File: config.mk
export PLATFORM = asap7
export DESIGN_NAME = lsu_rmw_flat
export DESIGN_NICKNAME = d
export VERILOG_FILES = /design/src/rtl/lsu_rmw_if.sv /design/src/rtl/lsu_rmw.sv /design/src/flat_wrapper.sv
export SDC_FILE = /design/constraint.sdc
export NUM_CORES = 1
export LEC_CHECK = 0
export BUFFER_PORTS_ARGS = -buffer_cell BUFx2_ASAP7_75t_R
export CAP_MARGIN = 20
export CORE_MARGIN = 1.2
export CORE_UTILIZATION = 49
export CORNER = BC
export DETAILED_ROUTE_END_ITERATION = 8
export PLACE_DENSITY = 0.88
export SLEW_MARGIN = 20
export SYNTH_ARGS = -nofsm -noshare
export SYNTH_HDL_FRONTEND = slang
export SYNTH_SLANG_ARGS = --single-unit
File: constraint.sdc
# times in ps, capacitances in fF
create_clock -name clk -period 210 [get_ports clk]
set_input_delay 10.5 -clock clk [delete_from_list [all_inputs] [get_ports clk]]
set_output_delay 10.5 -clock clk [all_outputs]
set_load 2 [all_outputs]
File: src/rtl/lsu_rmw_if.sv
// Bus between the core, the load/store unit and the word-wide data memory.
// Request side (mem_req .. wdata) is held stable by the core while stall is high.
// There is no valid/ready pair here: mem_req qualifies a request, and stall is
// the only back-pressure. A sub-word store completes on the edge where stall is low.
interface lsu_rmw_if;
    logic        mem_req;
    logic        mem_we;
    logic [2:0]  funct3;
    logic [31:0] addr;
    logic [31:0] wdata;
    logic [31:0] rdata;
    logic        stall;
    logic        misaligned;
    logic [31:0] dmem_a;
    logic        dmem_we;
    logic [31:0] dmem_wd;
    logic [31:0] dmem_rd;

    // Core plus memory model side.
    modport master (
        output mem_req, mem_we, funct3, addr, wdata, dmem_rd,
        input  rdata, stall, misaligned, dmem_a, dmem_we, dmem_wd
    );

    // Load/store unit side.
    modport slave (
        input  mem_req, mem_we, funct3, addr, wdata, dmem_rd,
        output rdata, stall, misaligned, dmem_a, dmem_we, dmem_wd
    );
endinterface

File: src/rtl/lsu_rmw.sv
// Load/store unit in front of a word-wide RAM without byte enables.
// Loads are extracted and extended combinationally; SW is a direct write;
// SB/SH are a read-modify-write: IDLE (stall) -> RMW_RD (stall, capture word)
// -> RMW_WR (write merged word, core advances).
// Optional feature: define MISALIGN_TRAP_EN to flag misaligned half/word
// accesses instead of silently ignoring the low address bits.
module lsu_rmw #(
    parameter int XLEN = 32
) (
    input  logic        clk,
    input  logic        reset,
    lsu_rmw_if.slave    bus,
    output logic [1:0]  state_dbg
);

    typedef enum logic [1:0] {
        IDLE   = 2'd0,
        RMW_RD = 2'd1,
        RMW_WR = 2'd2
    } state_t;

    state_t           state;
    state_t           state_next;
    logic [XLEN-1:0]  rd_q;
    logic             is_load;
    logic             is_store;
    logic             mis;
    logic             we_raw;
    logic [31:0]      merged;
    logic [31:0]      load_val;
    logic [7:0]       byte_lane;
    logic [15:0]      half_lane;

    assign is_load   = bus.mem_req & ~bus.mem_we;
    assign is_store  = bus.mem_req & bus.mem_we;
    assign bus.dmem_a = {bus.addr[31:2], 2'b00};
    assign state_dbg  = state;

    // Misalignment detection: only active when the trap feature is built in.
`ifdef MISALIGN_TRAP_EN
    always_comb begin
        mis = 1'b0;
        if (bus.mem_req) begin
            if ((bus.funct3 == 3'b001 || (is_load && bus.funct3 == 3'b101)) && bus.addr[0])
                mis = 1'b1;
            if (bus.funct3 == 3'b010 && bus.addr[1:0] != 2'b00)
                mis = 1'b1;
        end
    end
`else
    assign mis = 1'b0;
`endif
    assign bus.misaligned = mis;

    // FSM state register and captured RAM word for the merge.
    always_ff @(posedge clk or posedge reset) begin
        if (reset) begin
            state <= IDLE;
            rd_q  <= '0;
        end else begin
            state <= state_next;
            if (state == RMW_RD)
                rd_q <= bus.dmem_rd;
        end
    end

    // Next state, stall and write strobe.
    always_comb begin
        state_next  = state;
        bus.stall   = 1'b0;
        we_raw      = 1'b0;
        bus.dmem_wd = bus.wdata;
        case (state)
            IDLE: begin
                if (is_store && !mis) begin
                    case (bus.funct3)
                        3'b010: we_raw = 1'b1;
                        3'b000, 3'b001: begin
                            bus.stall  = 1'b1;
                            state_next = RMW_RD;
                        end
                        default: ;
                    endcase
                end
            end
            RMW_RD: begin
                bus.stall  = 1'b1;
                state_next = RMW_WR;
            end
            RMW_WR: begin
                we_raw      = 1'b1;
                bus.dmem_wd = merged;
                state_next  = IDLE;
            end
            default: state_next = IDLE;
        endcase
    end

    // A write must never escape while reset is held, even with a store pending.
    assign bus.dmem_we = we_raw & ~reset;

    // Merge the store lane into the captured word (funct3[0]: 0 byte, 1 half).
    always_comb begin
        merged = rd_q;
        if (!bus.funct3[0]) begin
            case (bus.addr[1:0])
                2'd0: merged[7:0]   = bus.wdata[7:0];
                2'd1: merged[15:8]  = bus.wdata[7:0];
                2'd2: merged[23:16] = bus.wdata[7:0];
                default: merged[31:24] = bus.wdata[7:0];
            endcase
        end else if (bus.addr[1]) begin
            merged[31:16] = bus.wdata[15:0];
        end else begin
            merged[15:0] = bus.wdata[15:0];
        end
    end

    // Load lane selection and sign/zero extension.
    always_comb begin
        load_val = '0;
        case (bus.addr[1:0])
            2'd0: byte_lane = bus.dmem_rd[7:0];
            2'd1: byte_lane = bus.dmem_rd[15:8];
            2'd2: byte_lane = bus.dmem_rd[23:16];
            default: byte_lane = bus.dmem_rd[31:24];
        endcase
        half_lane = bus.addr[1] ? bus.dmem_rd[31:16] : bus.dmem_rd[15:0];
        if (state == IDLE && is_load && !mis) begin
            case (bus.funct3)
                3'b000: load_val = {{24{byte_lane[7]}}, byte_lane};
                3'b001: load_val = {{16{half_lane[15]}}, half_lane};
                3'b010: load_val = bus.dmem_rd;
                3'b100: load_val = {24'd0, byte_lane};
                3'b101: load_val = {16'd0, half_lane};
                default: load_val = '0;
            endcase
        end
    end
    assign bus.rdata = load_val;

endmodule
File: src/flat_wrapper.sv
// flat-port wrapper written by rule: the top's interface ports become plain ports
module lsu_rmw_flat 
#(
    parameter int XLEN = 32
)
  (clk, reset, state_dbg, bus_mem_req, bus_mem_we, bus_funct3, bus_addr, bus_wdata, bus_dmem_rd, bus_rdata, bus_stall, bus_misaligned, bus_dmem_a, bus_dmem_we, bus_dmem_wd);
  lsu_rmw_if bus_i ();
  input  logic clk;
  input  logic reset;
  output logic [1:0] state_dbg;
  input wire logic [$bits(bus_i.mem_req)-1:0] bus_mem_req;
  input wire logic [$bits(bus_i.mem_we)-1:0] bus_mem_we;
  input wire logic [$bits(bus_i.funct3)-1:0] bus_funct3;
  input wire logic [$bits(bus_i.addr)-1:0] bus_addr;
  input wire logic [$bits(bus_i.wdata)-1:0] bus_wdata;
  input wire logic [$bits(bus_i.dmem_rd)-1:0] bus_dmem_rd;
  output wire logic [$bits(bus_i.rdata)-1:0] bus_rdata;
  output wire logic [$bits(bus_i.stall)-1:0] bus_stall;
  output wire logic [$bits(bus_i.misaligned)-1:0] bus_misaligned;
  output wire logic [$bits(bus_i.dmem_a)-1:0] bus_dmem_a;
  output wire logic [$bits(bus_i.dmem_we)-1:0] bus_dmem_we;
  output wire logic [$bits(bus_i.dmem_wd)-1:0] bus_dmem_wd;
  assign bus_i.mem_req = bus_mem_req;
  assign bus_i.mem_we = bus_mem_we;
  assign bus_i.funct3 = bus_funct3;
  assign bus_i.addr = bus_addr;
  assign bus_i.wdata = bus_wdata;
  assign bus_i.dmem_rd = bus_dmem_rd;
  assign bus_rdata = bus_i.rdata;
  assign bus_stall = bus_i.stall;
  assign bus_misaligned = bus_i.misaligned;
  assign bus_dmem_a = bus_i.dmem_a;
  assign bus_dmem_we = bus_i.dmem_we;
  assign bus_dmem_wd = bus_i.dmem_wd;
  lsu_rmw #(.XLEN(XLEN)) u_core (.clk(clk), .reset(reset), .bus(bus_i), .state_dbg(state_dbg));
endmodule
---- Word-level counts from Yosys, hierarchy flattened ----
Index checks and enable logic that the tools add are counted.
word-level totals
  word-level logic and storage cells ...... 45
  flip-flop bits (word level) ............. 34
operators by class
  bitwise operators ....................... 5
  eq/ne operators ......................... 10
  muxes and demuxes ....................... 21
  reductions and logical operators ........ 7
operator list
  operator                                              number
  case mux 32 bit (5 select lines)                      1
  two-way mux 32 bit                                    3
  two-way mux 16 bit                                    3
  two-way mux 8 bit                                     4
  case mux 8 bit (3 select lines)                       1
  equality test 3 bit (second input constant)           2
  equality test 2 x 1 -> 1 bit (second input constant)  2
  equality test 2 bit (second input constant)           2
  zero test 2 bit                                       2
  two-way mux 1 bit                                     4
  two-way mux 2 bit                                     2
  case mux 1 bit (2 select lines)                       2
  case mux 2 bit (2 select lines)                       1
  bitwise AND 1 bit                                     3
  equality test 3 x 1 -> 1 bit (second input constant)  1
  equality test 3 x 2 -> 1 bit (second input constant)  1
  zero test 3 bit                                       1
  OR reduction 3 bit                                    1
  != test 2 x 1 -> 1 bit (second input constant)        1
  != test 2 bit (second input constant)                 1
  inverter 1 bit                                        2
  AND reduction 2 bit                                   1
  OR reduction 2 bit                                    1
  logical AND 1 bit                                     1

---- Logic depth before layout (Yosys ltp) ----
Gate-level depths: netlist (run 1).
  depth in word-level cells ............... 5
  mapped depth ............................ 7

---- Worst setup path before layout (run 1) ----
Ideal clock, no wire load.
  kind .................................... flip-flop to flip-flop
  from .................................... register u_core.state[0], in the netlist u_core.state_dbg[0]
  to ...................................... register u_core.rd_q[0]
  data required time ...................... 195.3 ps
  buffers on the path ..................... 2
  cell stages (with the launch flop) ...... 6
  slack ................................... 32.8 ps
  data arrival time ....................... 162.5 ps
  cells stage by stage .................... DFFASRHQNx1 INVx2 NAND2x1 BUFx2 BUFx2 OA21x2
between the ends
  word-level cells in the longest chain between the ends .. 1
RTL lines
  what                          line           source
  start: declaration            lsu_rmw.sv:22  state_t state;
  start signal: assignment      lsu_rmw.sv:61  state <= state_next;
  equality test 2 x 1 -> 1 bit  lsu_rmw.sv:62  if (state == RMW_RD)
  end signal: assignment        lsu_rmw.sv:63  rd_q <= bus.dmem_rd;
  end: declaration              lsu_rmw.sv:24  logic [XLEN-1:0] rd_q;
No other way between the ends.
A chain may end at the register's enable or synchronous reset.

---- Final worst setup path (run 1) ----
  from .................................... register u_core.state[0], in the netlist u_core.state_dbg[0]
  to ...................................... output port bus_rdata[28]
between the ends
  word-level cells in the longest chain between the ends .. 3
RTL lines
  what                line                source
  zero test 2 bit     lsu_rmw.sv:129      if (state == IDLE && is_load && !mis) begin
  logical AND 1 bit   lsu_rmw.sv:129
  two-way mux 32 bit  lsu_rmw.sv:129
  end: declaration    flat_wrapper.sv:17  output wire logic [$bits(bus_i.rdata)-1:0] bus_rdata;
No other way between the ends.

==> impl_metrics.json, run 1 <==
{
  "placed_cell_area_um2": 62.4,
  "reg2reg_depth": 7,
  "io_pins": 204,
  "reg2reg_from": "u_core.state_dbg[0]",
  "fin_crit_ps": 220,
  "grt_usage": 0.116,
  "max_slew_margin": 0.768,
  "syn_area_per_cell_um2": 0.115,
  "synth_seq_area_share": 0.245,
  "p_total_w": 0.000930,
  "ys_ff_latch": 34,
  "drt_wl_total_um": 1670,
  "outcome": "finished, violations left",
  "cts.sinks": 34,
  "finalMaxSlewViolations": 0,
  "ir_worst_vdd_uv": 3690,
  "critPathKind": "flip-flop to output pin",
  "syn-cell-area_um2": 52.6,
  "cts_tree": "done",
  "dpl_worst_slack_ps": 14.0,
  "drcViolationCount": 0,
  "grt-ovfl-total": 0,
  "fp-row-count": 37,
  "drt_iter0_drc": 186,
  "synth_comb_area_leader": "compound AO/OA/AOI/OAI gates",
  "worst-path-buf-inv": 2,
  "maxCapViolCount": 0,
  "core_area_um2": 103,
  "fin_crit_sh": 1.05,
  "vias": 5532,
  "crit_chain": "AND5x2 -> BUFx6f -> AND3x4 -> OR3x2 -> BUFx3",
  "clock-root-buffer": "BUFx2",
  "max_slew.worst_pin.slew_ps": 74.3,
  "place_congestion": 0.557,
  "dp_hpwl_um": 1210,
  "path_max_fanout": 8,
  "grt_pass1_vias": 4953,
  "hold_viol_final": 4,
  "worstPathArrival_ps": 210,
  "ys_warn_count": 1,
  "cp_slowest_stage_delay_ps": 59,
  "worst_setup_path_end_kind": "output pin",
  "synthSimpleGateAreaFrac": 0.223,
  "grt_util_m3": 0.247,
  "drive_above_1_share": 0.526,
  "violations": "negative hold slack, negative setup slack",
  "grt_pass1_wl_um": 2480,
  "grt_max_degree": 43,
  "fin_util": 0.691,
  "worstSetupPathDepth": 5,
  "power.density_mw_per_mm2": 13100,
  "p_leak_nw": 43.2,
  "setup_viol_count_final": 42,
  "final_area_um2": 71.2,
  "m4_usage": 0.0433,
  "start_util": 0.511,
  "synthDistinctLibCells": 28,
  "drtPass1Iterations": 4,
  "cts_buffers": 5,
  "cp_slowest_cell": "DFFASRHQNx1",
  "cp.required_ps": 200,
  "synth_xor_xnor_area_share": 0,
  "fmax_ghz": 4.54,
  "reg2reg_slack_ps": 11,
  "grtUsagem2": 0.240,
  "die_h_um": 12.8,
  "fin_skew_ps": 3.10,
  "cts_max_level": 2,
  "drt-vias-per-instance": 7.49,
  "nets": 767,
  "die_x_um": 12.8,
  "wl_per_cell_um": 2.26,
  "synthToLayoutAreaGrowth_pct": 35.3,
  "clockBufferDepth": 2,
  "drtAntennaViolNets": 0,
  "min_path_type": "input port to async pin",
  "crit_family": "simple AND/OR/NAND/NOR gates",
  "io_buffers": 140,
  "antennaDiodeCount": 0,
  "synth_cells": 457,
  "holdWs_ps": -0.384,
  "rsz0062_at_grt": "true",
  "grt-busiest-layer": "M3",
  "setup_ws_ps": -10.4,
  "cp-start-kind": "flip-flop",
  "r2r-end": "u_core.rd_q[26]",
  "synth_compound_area_frac": 0.399,
  "clk_pin_slew_worst_paths_ps": 23,
  "insertion_delay_ps": 39,
  "synth_fa_ha_area_frac": 0,
  "dieArea_um2": 163
}
[flip-flops by register name, summed over array words and instances, names as in the netlist]
| signal | cells |
|---|---|
| u_core.rd_q | 32 |
| u_core.state_dbg | 2 |
[cells by family (layout without fill, tap and decap cells)]
| logic type | count (synthesis) | after routing |
|---|---|---|
| AOI/OAI and AO/OA | 194 | 194 |
| buffers and inverters | 99 | 270 |
| DFF | 34 | 34 |
| other | 2 | 37 |
| and+or+nand+nor | 128 | 130 |
[Yosys cell counts (all sizes together)]
master,count,share of area
NAND2,28,0.047
AOI21,8,0.018
OA211,19,0.042
OAI21,8,0.018
AND3,33,0.055
INV,26,0.022
AO32,9,0.020
AOI211,8,0.027
AND5,1,0.0055
OA31,2,0.0083
AND4,17,0.033
BUF,73,0.11
AO22,23,0.057
TIELO,1,0.00083
OR3,26,0.044
NOR2,9,0.015
TIEHI,1,0.00083
AO21,63,0.10
AND2,14,0.023
DFFASRHQN,34,0.25
OA21,54,0.10
[through the flow]
stage          hold WS, ps  setup TNS [ps]  instances
3_5_place_dp          21.0               0        649
2_1_floorplan         15.4               0        492
6_report            -0.384            -201        739
3_3_place_gp          21.0               0        649
5_1_grt               1.07            -445        739
4_1_cts               2.45            -255        730
[routing by layer]
metal | wire [um] | part of all wire | vias to the layer above
M7 | 0 | 0 | -
M6 | 0 | 0 | 0
M5 | 76 | 0.046 | 4
M4 | 266 | 0.16 | 133
M3 | 826 | 0.50 | 560
M2 | 497 | 0.30 | 2825
M1 | - | - | 2010
[cell type report]
type	instances	area (um2)
clock buffer	7	0.773
clock inverter	1	0.0875
fill	465	31.9
inverter	26	1.21
multi-input combinational	324	33.4
sequential	34	12.9
tap	74	2.16
tie	37	1.62
timing repair buffer	236	19.1
[where the power goes]
| part | total, W | leakage (nW) | internal [W] | switching [W] |
|---|---|---|---|---|
| Sequential | 0.000332 | 4.11 | 0.000283 | 0.0000492 |
| Clock | 0.000175 | 0.663 | 0.0000884 | 0.0000867 |
| Combinational | 0.000423 | 38.4 | 0.000233 | 0.000190 |
[tightest hold or removal path, delay by kind of cell]
family	cells	cell delay (ps)
buf+inv	3	54
[cells in the final DEF (no fill, tap or decap), types with 2 or more instances in the layout]
master       instances
AND3x1              31
AOI211x1             8
BUFx6f              10
NAND2x2              3
OA31x2               2
TIEHIx1             34
AOI21x1              8
BUFx3               75
NOR2x1               9
AND2x4               2
OAI21x1              8
AND4x2               3
OR3x1               24
INVx2                3
OA211x2             19
AND2x2              13
AO22x1              23
OR3x2                2
DFFASRHQNx1         34
AO21x1              62
AND4x1              15
NAND2x1             25
TIELOx1              3
INVx1               22
OA21x2              54
AO32x1               9
BUFx2              155
[repair_timing]
item | in CTS | in global routing
setup endpoints to repair | 49 | 55
resized for setup | 56 | 24
cloned | 4 | 1
endpoints found under the hold margin | 33 | 0
pin swaps | 12 | 28
setup buffers | 3 | 8
hold buffers | 66 | 0
[worst max path at each step]
stage                        start        endpoint  slack [ps]
6_report       u_core.state_dbg[0]   bus_rdata[28]         -10
5_1_grt        u_core.state_dbg[0]   bus_rdata[28]         -14
4_1_cts        u_core.state_dbg[1]   bus_rdata[28]         -11
3_5_place_dp         bus_funct3[0]  bus_dmem_wd[4]          14
3_3_place_gp   u_core.state_dbg[0]  bus_dmem_wd[4]          20
2_1_floorplan  u_core.state_dbg[0]  u_core.rd_q[0]          33
Note: power is estimated with default switching activity, not from simulation.
==> run 2: changes to the inputs <==
- CORE_MARGIN: 1.2 -> 1
- PLACE_DENSITY: 0.88 -> 0.84
==> run 2 against run 1 <==
  * The run still ends with negative hold slack, negative setup slack unresolved
  * Clock skew fell by 0.33 ps
  * Cell count fell by 0.14%
  * Via count fell by 0.54%
  * First-iteration DRC count rose by 18%
  * Non-clock buffer count fell by 2
  * Hold slack got worse by 1.6 ps
  * Sequential share of layout area rose by 0.24 points
  * Setup slack improved by 5.8 ps
  * Sequential power barely moved
  * Fmax rose by 2.7%
  * Register-to-register slack improved by 23 ps
  * Combinational power fell by 2%
  * Critical path type unchanged
  * Largest power group unchanged
==> impl_metrics.json, run 2 (same netlist as run 1, synthesis figures left out) <==
{
  "antennaDiodeCount": 0,
  "reg2reg_slack_ps": 34,
  "cts_tree": "done",
  "top_register": "u_core.rd_q",
  "grt_usage": 0.125,
  "fin_crit_ps": 215,
  "max_slew_margin": 0.717,
  "max_slew.worst_pin.slew_ps": 90.6,
  "finalMaxSlewViolations": 0,
  "drtPass1Iterations": 6,
  "wl_m3_um": 795,
  "hold_viol_final": 2,
  "cts_buffers": 5,
  "drive_above_1_share": 0.523,
  "cp-start-kind": "flip-flop",
  "p_leak_nw": 42.0,
  "cts_max_level": 2,
  "maxCapViolCount": 0,
  "min_path_type": "input port to async pin",
  "violations": "negative hold slack, negative setup slack",
  "die_h_um": 12.4,
  "final_cell_mix": "BUFx2, AO21x1, BUFx3",
  "grt_pass1_vias": 4754,
  "worstPathArrival_ps": 204,
  "drcViolationCount": 0,
  "die_x_um": 12.4,
  "ir_worst_vdd_uv": 3910,
  "vias": 5502,
  "fin_cells": 738,
  "holdWs_ps": -2.01,
  "insertion_delay_ps": 38,
  "io_buffers": 140,
  "dr_wl_m4_um": 271,
  "setup_ws_ps": -4.63,
  "drtAntennaViolNets": 0,
  "dp_cells": 656,
  "fin_util": 0.664,
  "power.density_mw_per_mm2": 12400,
  "setup_viol_count_final": 14,
  "critPathKind": "flip-flop to output pin",
  "fmax_ghz": 4.66,
  "cp.required_ps": 200,
  "cts.sinks": 34,
  "grt_max_degree": 43,
  "start_util": 0.497,
  "worst_setup_path_end_kind": "output pin",
  "nets": 765,
  "dieArea_um2": 153,
  "placed_cell_area_um2": 62.9,
  "outcome": "finished, violations left",
  "drt_wl_total_um": 1660,
  "io_pins": 204,
  "clk_pin_slew_worst_paths_ps": 22,
  "grt-ovfl-total": 0,
  "fp-row-count": 38,
  "wl_per_cell_um": 2.24,
  "p_total_w": 0.000871,
  "place_congestion": 0.594,
  "grt_pass1_wl_um": 2450,
  "dp_hpwl_um": 1200,
  "path_max_fanout": 8,
  "fin_skew_ps": 2.78,
  "clock-root-buffer": "BUFx2",
  "largest_reg_flops": 32,
  "mostFrequentLayoutCell": "BUFx2",
  "core_area_um2": 106,
  "wl_m2_um": 507,
  "drt_iter0_drc": 219,
  "fin_crit_sh": 1.02,
  "final_area_um2": 70.2,
  "clockBufferDepth": 2,
  "synthToLayoutAreaGrowth_pct": 33.5,
  "rsz0062_at_grt": "true",
  "drt-vias-per-instance": 7.46
}
## run 2: area by class of cell
type / count / area, um2
fill: 507 / 35.6
clock buffer: 7 / 0.510
tap: 76 / 2.22
sequential: 34 / 12.9
multi-input combinational: 324 / 33.3
inverter: 26 / 1.20
timing repair buffer: 234 / 18.4
tie: 37 / 1.62
## run 2: power breakdown
group / switching (W) / total (W) / internal, W / leakage [nW]
clock: 0.0000777 / 0.000122 / 0.0000442 / 0.304
combinational: 0.000188 / 0.000416 / 0.000228 / 37.6
sequential: 0.0000496 / 0.000333 / 0.000283 / 4.11
## run 2: through the flow
step	TNS, ps	setup WS (ps)
6_report	-20.0	-4.63
5_1_grt	-179	-9.26
4_1_cts	-10.6	-2.45
3_5_place_dp	0	11.7
3_3_place_gp	0	18.1
2_1_floorplan	0	32.8
## run 2: timing repair
action                                 in CTS  in global routing
pin swaps                                   1                  8
endpoints found under the hold margin      33                  6
setup buffers                               2                  7
hold buffers                               54                  6
gates resized for setup                    28                 21
setup endpoints to repair                  44                 50
cloned                                      3                  3
## run 2: path summary, 6_finish.rpt
| path | to | start | cells after the start |
|---|---|---|---|
| max | bus_rdata[27] | u_core.state_dbg[1] | 5 |
| min | u_core.rd_q[17] | reset | 3 |
| max reg2reg | u_core.rd_q[6] | u_core.state_dbg[0] | 6 |
| min reg2reg | u_core.rd_q[19] | u_core.rd_q[19] | 2 |
| max in group asynchronous | u_core.rd_q[12] | reset | 3 |
| min in group clk | u_core.rd_q[28] | bus_dmem_rd[28] | 3 |
## run 2: routing by layer
layer	up-vias	GRT usage	part of all wire
M2	2805	0.280	0.31
M1	2005	-	-
M6	0	0.00125	0
M5	6	0.0435	0.049
M3	566	0.249	0.48
M7	-	0	0
M4	120	0.0403	0.16
## run 2: critical path, stage by stage, from the launching register on
cell and delay (ps):
DFFASRHQNx1 57, AND5x2 27, BUFx6f 17, AND3x4 22, OR3x2 25, BUFx3 15
==> run 3: changes to the inputs <==
- CELL_PAD_IN_SITES_DETAIL_PLACEMENT: not set -> 1
- CELL_PAD_IN_SITES_GLOBAL_PLACEMENT: not set -> 2
- CORE_UTILIZATION: 49 -> 28
- PLACE_DENSITY: 0.84 -> not set
- PLACE_DENSITY_LB_ADDON: not set -> 0.1
==> run 3 against run 2 <==
  * The flow finishes with violations (negative setup slack)
  * Clock skew shrank 0.96 ps
  * Core utilization fell by 28 points
  * Hold slack better by 4.4 ps
  * Sequential share of layout area decreased by 0.33 points
  * Via count is 3.3% lower
  * Register-to-register slack worse by 14 ps
  * Clock-buffer cell count is 1 higher
  * Non-clock buffer count down 3
  * Critical path depth unchanged
  * Cell count is 2.8% higher
  * Die area is 61% higher
  * Largest power group unchanged
  * Sequential power barely moved
==> impl_metrics.json, run 3 (same netlist as run 1, synthesis figures left out) <==
{
  "outcome": "finished, violations left",
  "violations": "negative setup slack",
  "cts_max_level": 2,
  "seq_power_share": 0.349,
  "cp-start-kind": "flip-flop",
  "drive_above_1_share": 0.522,
  "max_slew_margin": 0.759,
  "power.density_mw_per_mm2": 13300,
  "p_clk_frac": 0.211,
  "drcViolationCount": 0,
  "grt_max_degree": 54,
  "fin_skew_ps": 1.82,
  "core_area_um2": 184,
  "max_slew.worst_pin.slew_ps": 77.0,
  "grt-ovfl-total": 0,
  "top_register": "u_core.rd_q",
  "insertion_delay_ps": 41,
  "vias": 5320,
  "placed_cell_area_um2": 63.5,
  "drt_wl_total_um": 1910,
  "synthToLayoutAreaGrowth_pct": 35.9,
  "final_area_um2": 71.5,
  "grt_pass1_vias": 5032,
  "grt_usage": 0.0905,
  "grt_pass1_wl_um": 2790,
  "drt-vias-per-instance": 7.01,
  "ir_worst_vdd_uv": 2520,
  "reg2reg_from": "u_core.state_dbg[1]",
  "cts_tree": "done",
  "p_leak_nw": 42.7,
  "min_path_type": "input port to async pin",
  "maxCapViolCount": 0,
  "cts_buffers": 5,
  "die_h_um": 15.7,
  "io_buffers": 140,
  "cp_slowest_stage_delay_ps": 54,
  "fmax_ghz": 4.68,
  "fp-row-count": 50,
  "setup_ws_ps": -3.69,
  "crit_family": "simple AND/OR/NAND/NOR gates",
  "critPathKind": "flip-flop to output pin",
  "die_x_um": 15.7,
  "start_util": 0.285,
  "worst-path-buf-inv": 2,
  "cts.sinks": 34,
  "n_fill_cell": 1259,
  "internal_power_w": 0.000631,
  "final_cell_mix": "BUFx2, AO21x1, BUFx3",
  "setup_tns_ps": -32.4,
  "rsz0062_at_grt": "true",
  "reg2reg_slack_ps": 20,
  "place_congestion": 0.556,
  "dieArea_um2": 247,
  "worstPathArrival_ps": 203,
  "finalMaxSlewViolations": 0,
  "fin_crit_sh": 1.02,
  "clockBufferDepth": 2,
  "nets": 761,
  "hold_viol_final": 0,
  "p_total_w": 0.000954,
  "clock-root-buffer": "BUFx4",
  "mostFrequentLayoutCell": "BUFx2",
  "p_sw_w": 0.000323,
  "drt_iter0_drc": 172,
  "wl_per_cell_um": 2.52,
  "dp_hpwl_um": 1460,
  "reg2reg_depth": 6,
  "drtAntennaViolNets": 0,
  "setup_viol_count_final": 18,
  "largest_reg_flops": 32,
  "cp.required_ps": 200,
  "antennaDiodeCount": 0,
  "combinationalPowerShare": 0.441,
  "worst_setup_path_end_kind": "output pin",
  "crit_chain": "AND5x2 -> BUFx6f -> AND3x4 -> OR3x2 -> BUFx3",
  "clk_pin_slew_worst_paths_ps": 16,
  "fin_crit_ps": 214,
  "path_max_fanout": 12,
  "swShare": 0.338,
  "io_pins": 204,
  "drtPass1Iterations": 3,
  "cp_slowest_cell": "DFFASRHQNx1",
  "r2r-end": "u_core.rd_q[1]"
}
==> run 3: cell count changes in the layout (fill, tap and decap cells not counted) <==
cell	delta
BUFx2	-14
BUFx4	+5
BUFx3	+4
AND4x1	-1
BUFx12	+1
BUFx24	+1
BUFx4f	+1
BUFx6f	-1
BUFx8	+1
INVx2	-1
INVx3	+1
==> run 3: power groups by stage <==
stage               Sequential [W]  Clock (W)  Combinational (W)
floorplan                 0.000330          0           0.000306
global placement          0.000339          0           0.000378
detailed placement        0.000338          0           0.000380
CTS                       0.000333   0.000203           0.000415
global route              0.000336   0.000208           0.000440
finish                    0.000333   0.000201           0.000420
==> run 3: what timing repair did <==
action | 4_1_cts | 5_1_grt
endpoints found under the setup margin | 57 | 51
hold buffers | 65 | 1
setup buffers | 7 | 1
hold endpoints to repair | 33 | 1
cloned | 1 | 1
gates resized for setup | 33 | 26
pin swaps | 4 | 15
==> run 3: through the flow <==
stage | worst slack [ps] | cells | hold WS (ps) | util
finish | -3.69 | 759 | 2.34 | 0.388
global route | -9.51 | 759 | 5.56 | 0.388
floorplan | 32.8 | 492 | 15.4 | -
CTS | -3.89 | 756 | 0.0450 | 0.384
detailed placement | 12.8 | 676 | 21.0 | 0.344
global placement | 18.5 | 676 | 21.0 | 0.344
==> run 3: worst max-delay path by stage <==
stage | start | endpoint | slack, ps | cells after the start
after floorplan | u_core.state_dbg[0] | u_core.rd_q[0] | 33 | 5
after global placement | u_core.state_dbg[1] | bus_dmem_wd[6] | 18 | 5
after detailed placement | u_core.state_dbg[1] | bus_dmem_wd[0] | 13 | 5
after CTS | u_core.state_dbg[1] | bus_rdata[12] | -4 | 5
after global routing | u_core.state_dbg[1] | bus_rdata[8] | -10 | 5
final | u_core.state_dbg[1] | bus_rdata[28] | -4 | 5
==> run 3: worst min-delay path, stage by stage <==
cell and delay (ps):
BUFx2 11, INVx1 9, BUFx3 38
==> run 3: cell type report <==
cell class	instances	area, um2	share of cell area
Multi-Input combinational cell	323	33.2	0.465
Tap cell	100	2.92	0.0408
Inverter	26	1.21	0.0169
Tie cell	37	1.62	0.0226
Timing Repair Buffer	231	18.6	0.260
Sequential cell	34	12.9	0.180
Clock buffer	8	0.991	0.0139
==> run 3: per-layer routing <==
layer | wire (um) | track usage | vias up
M5 | 85 | 0.0258 | 16
M3 | 881 | 0.178 | 279
M2 | 775 | 0.204 | 2932
M4 | 166 | 0.0311 | 98
M1 | - | - | 1995
M7 | 0 | 0 | -
M6 | 3 | 0.00259 | 0
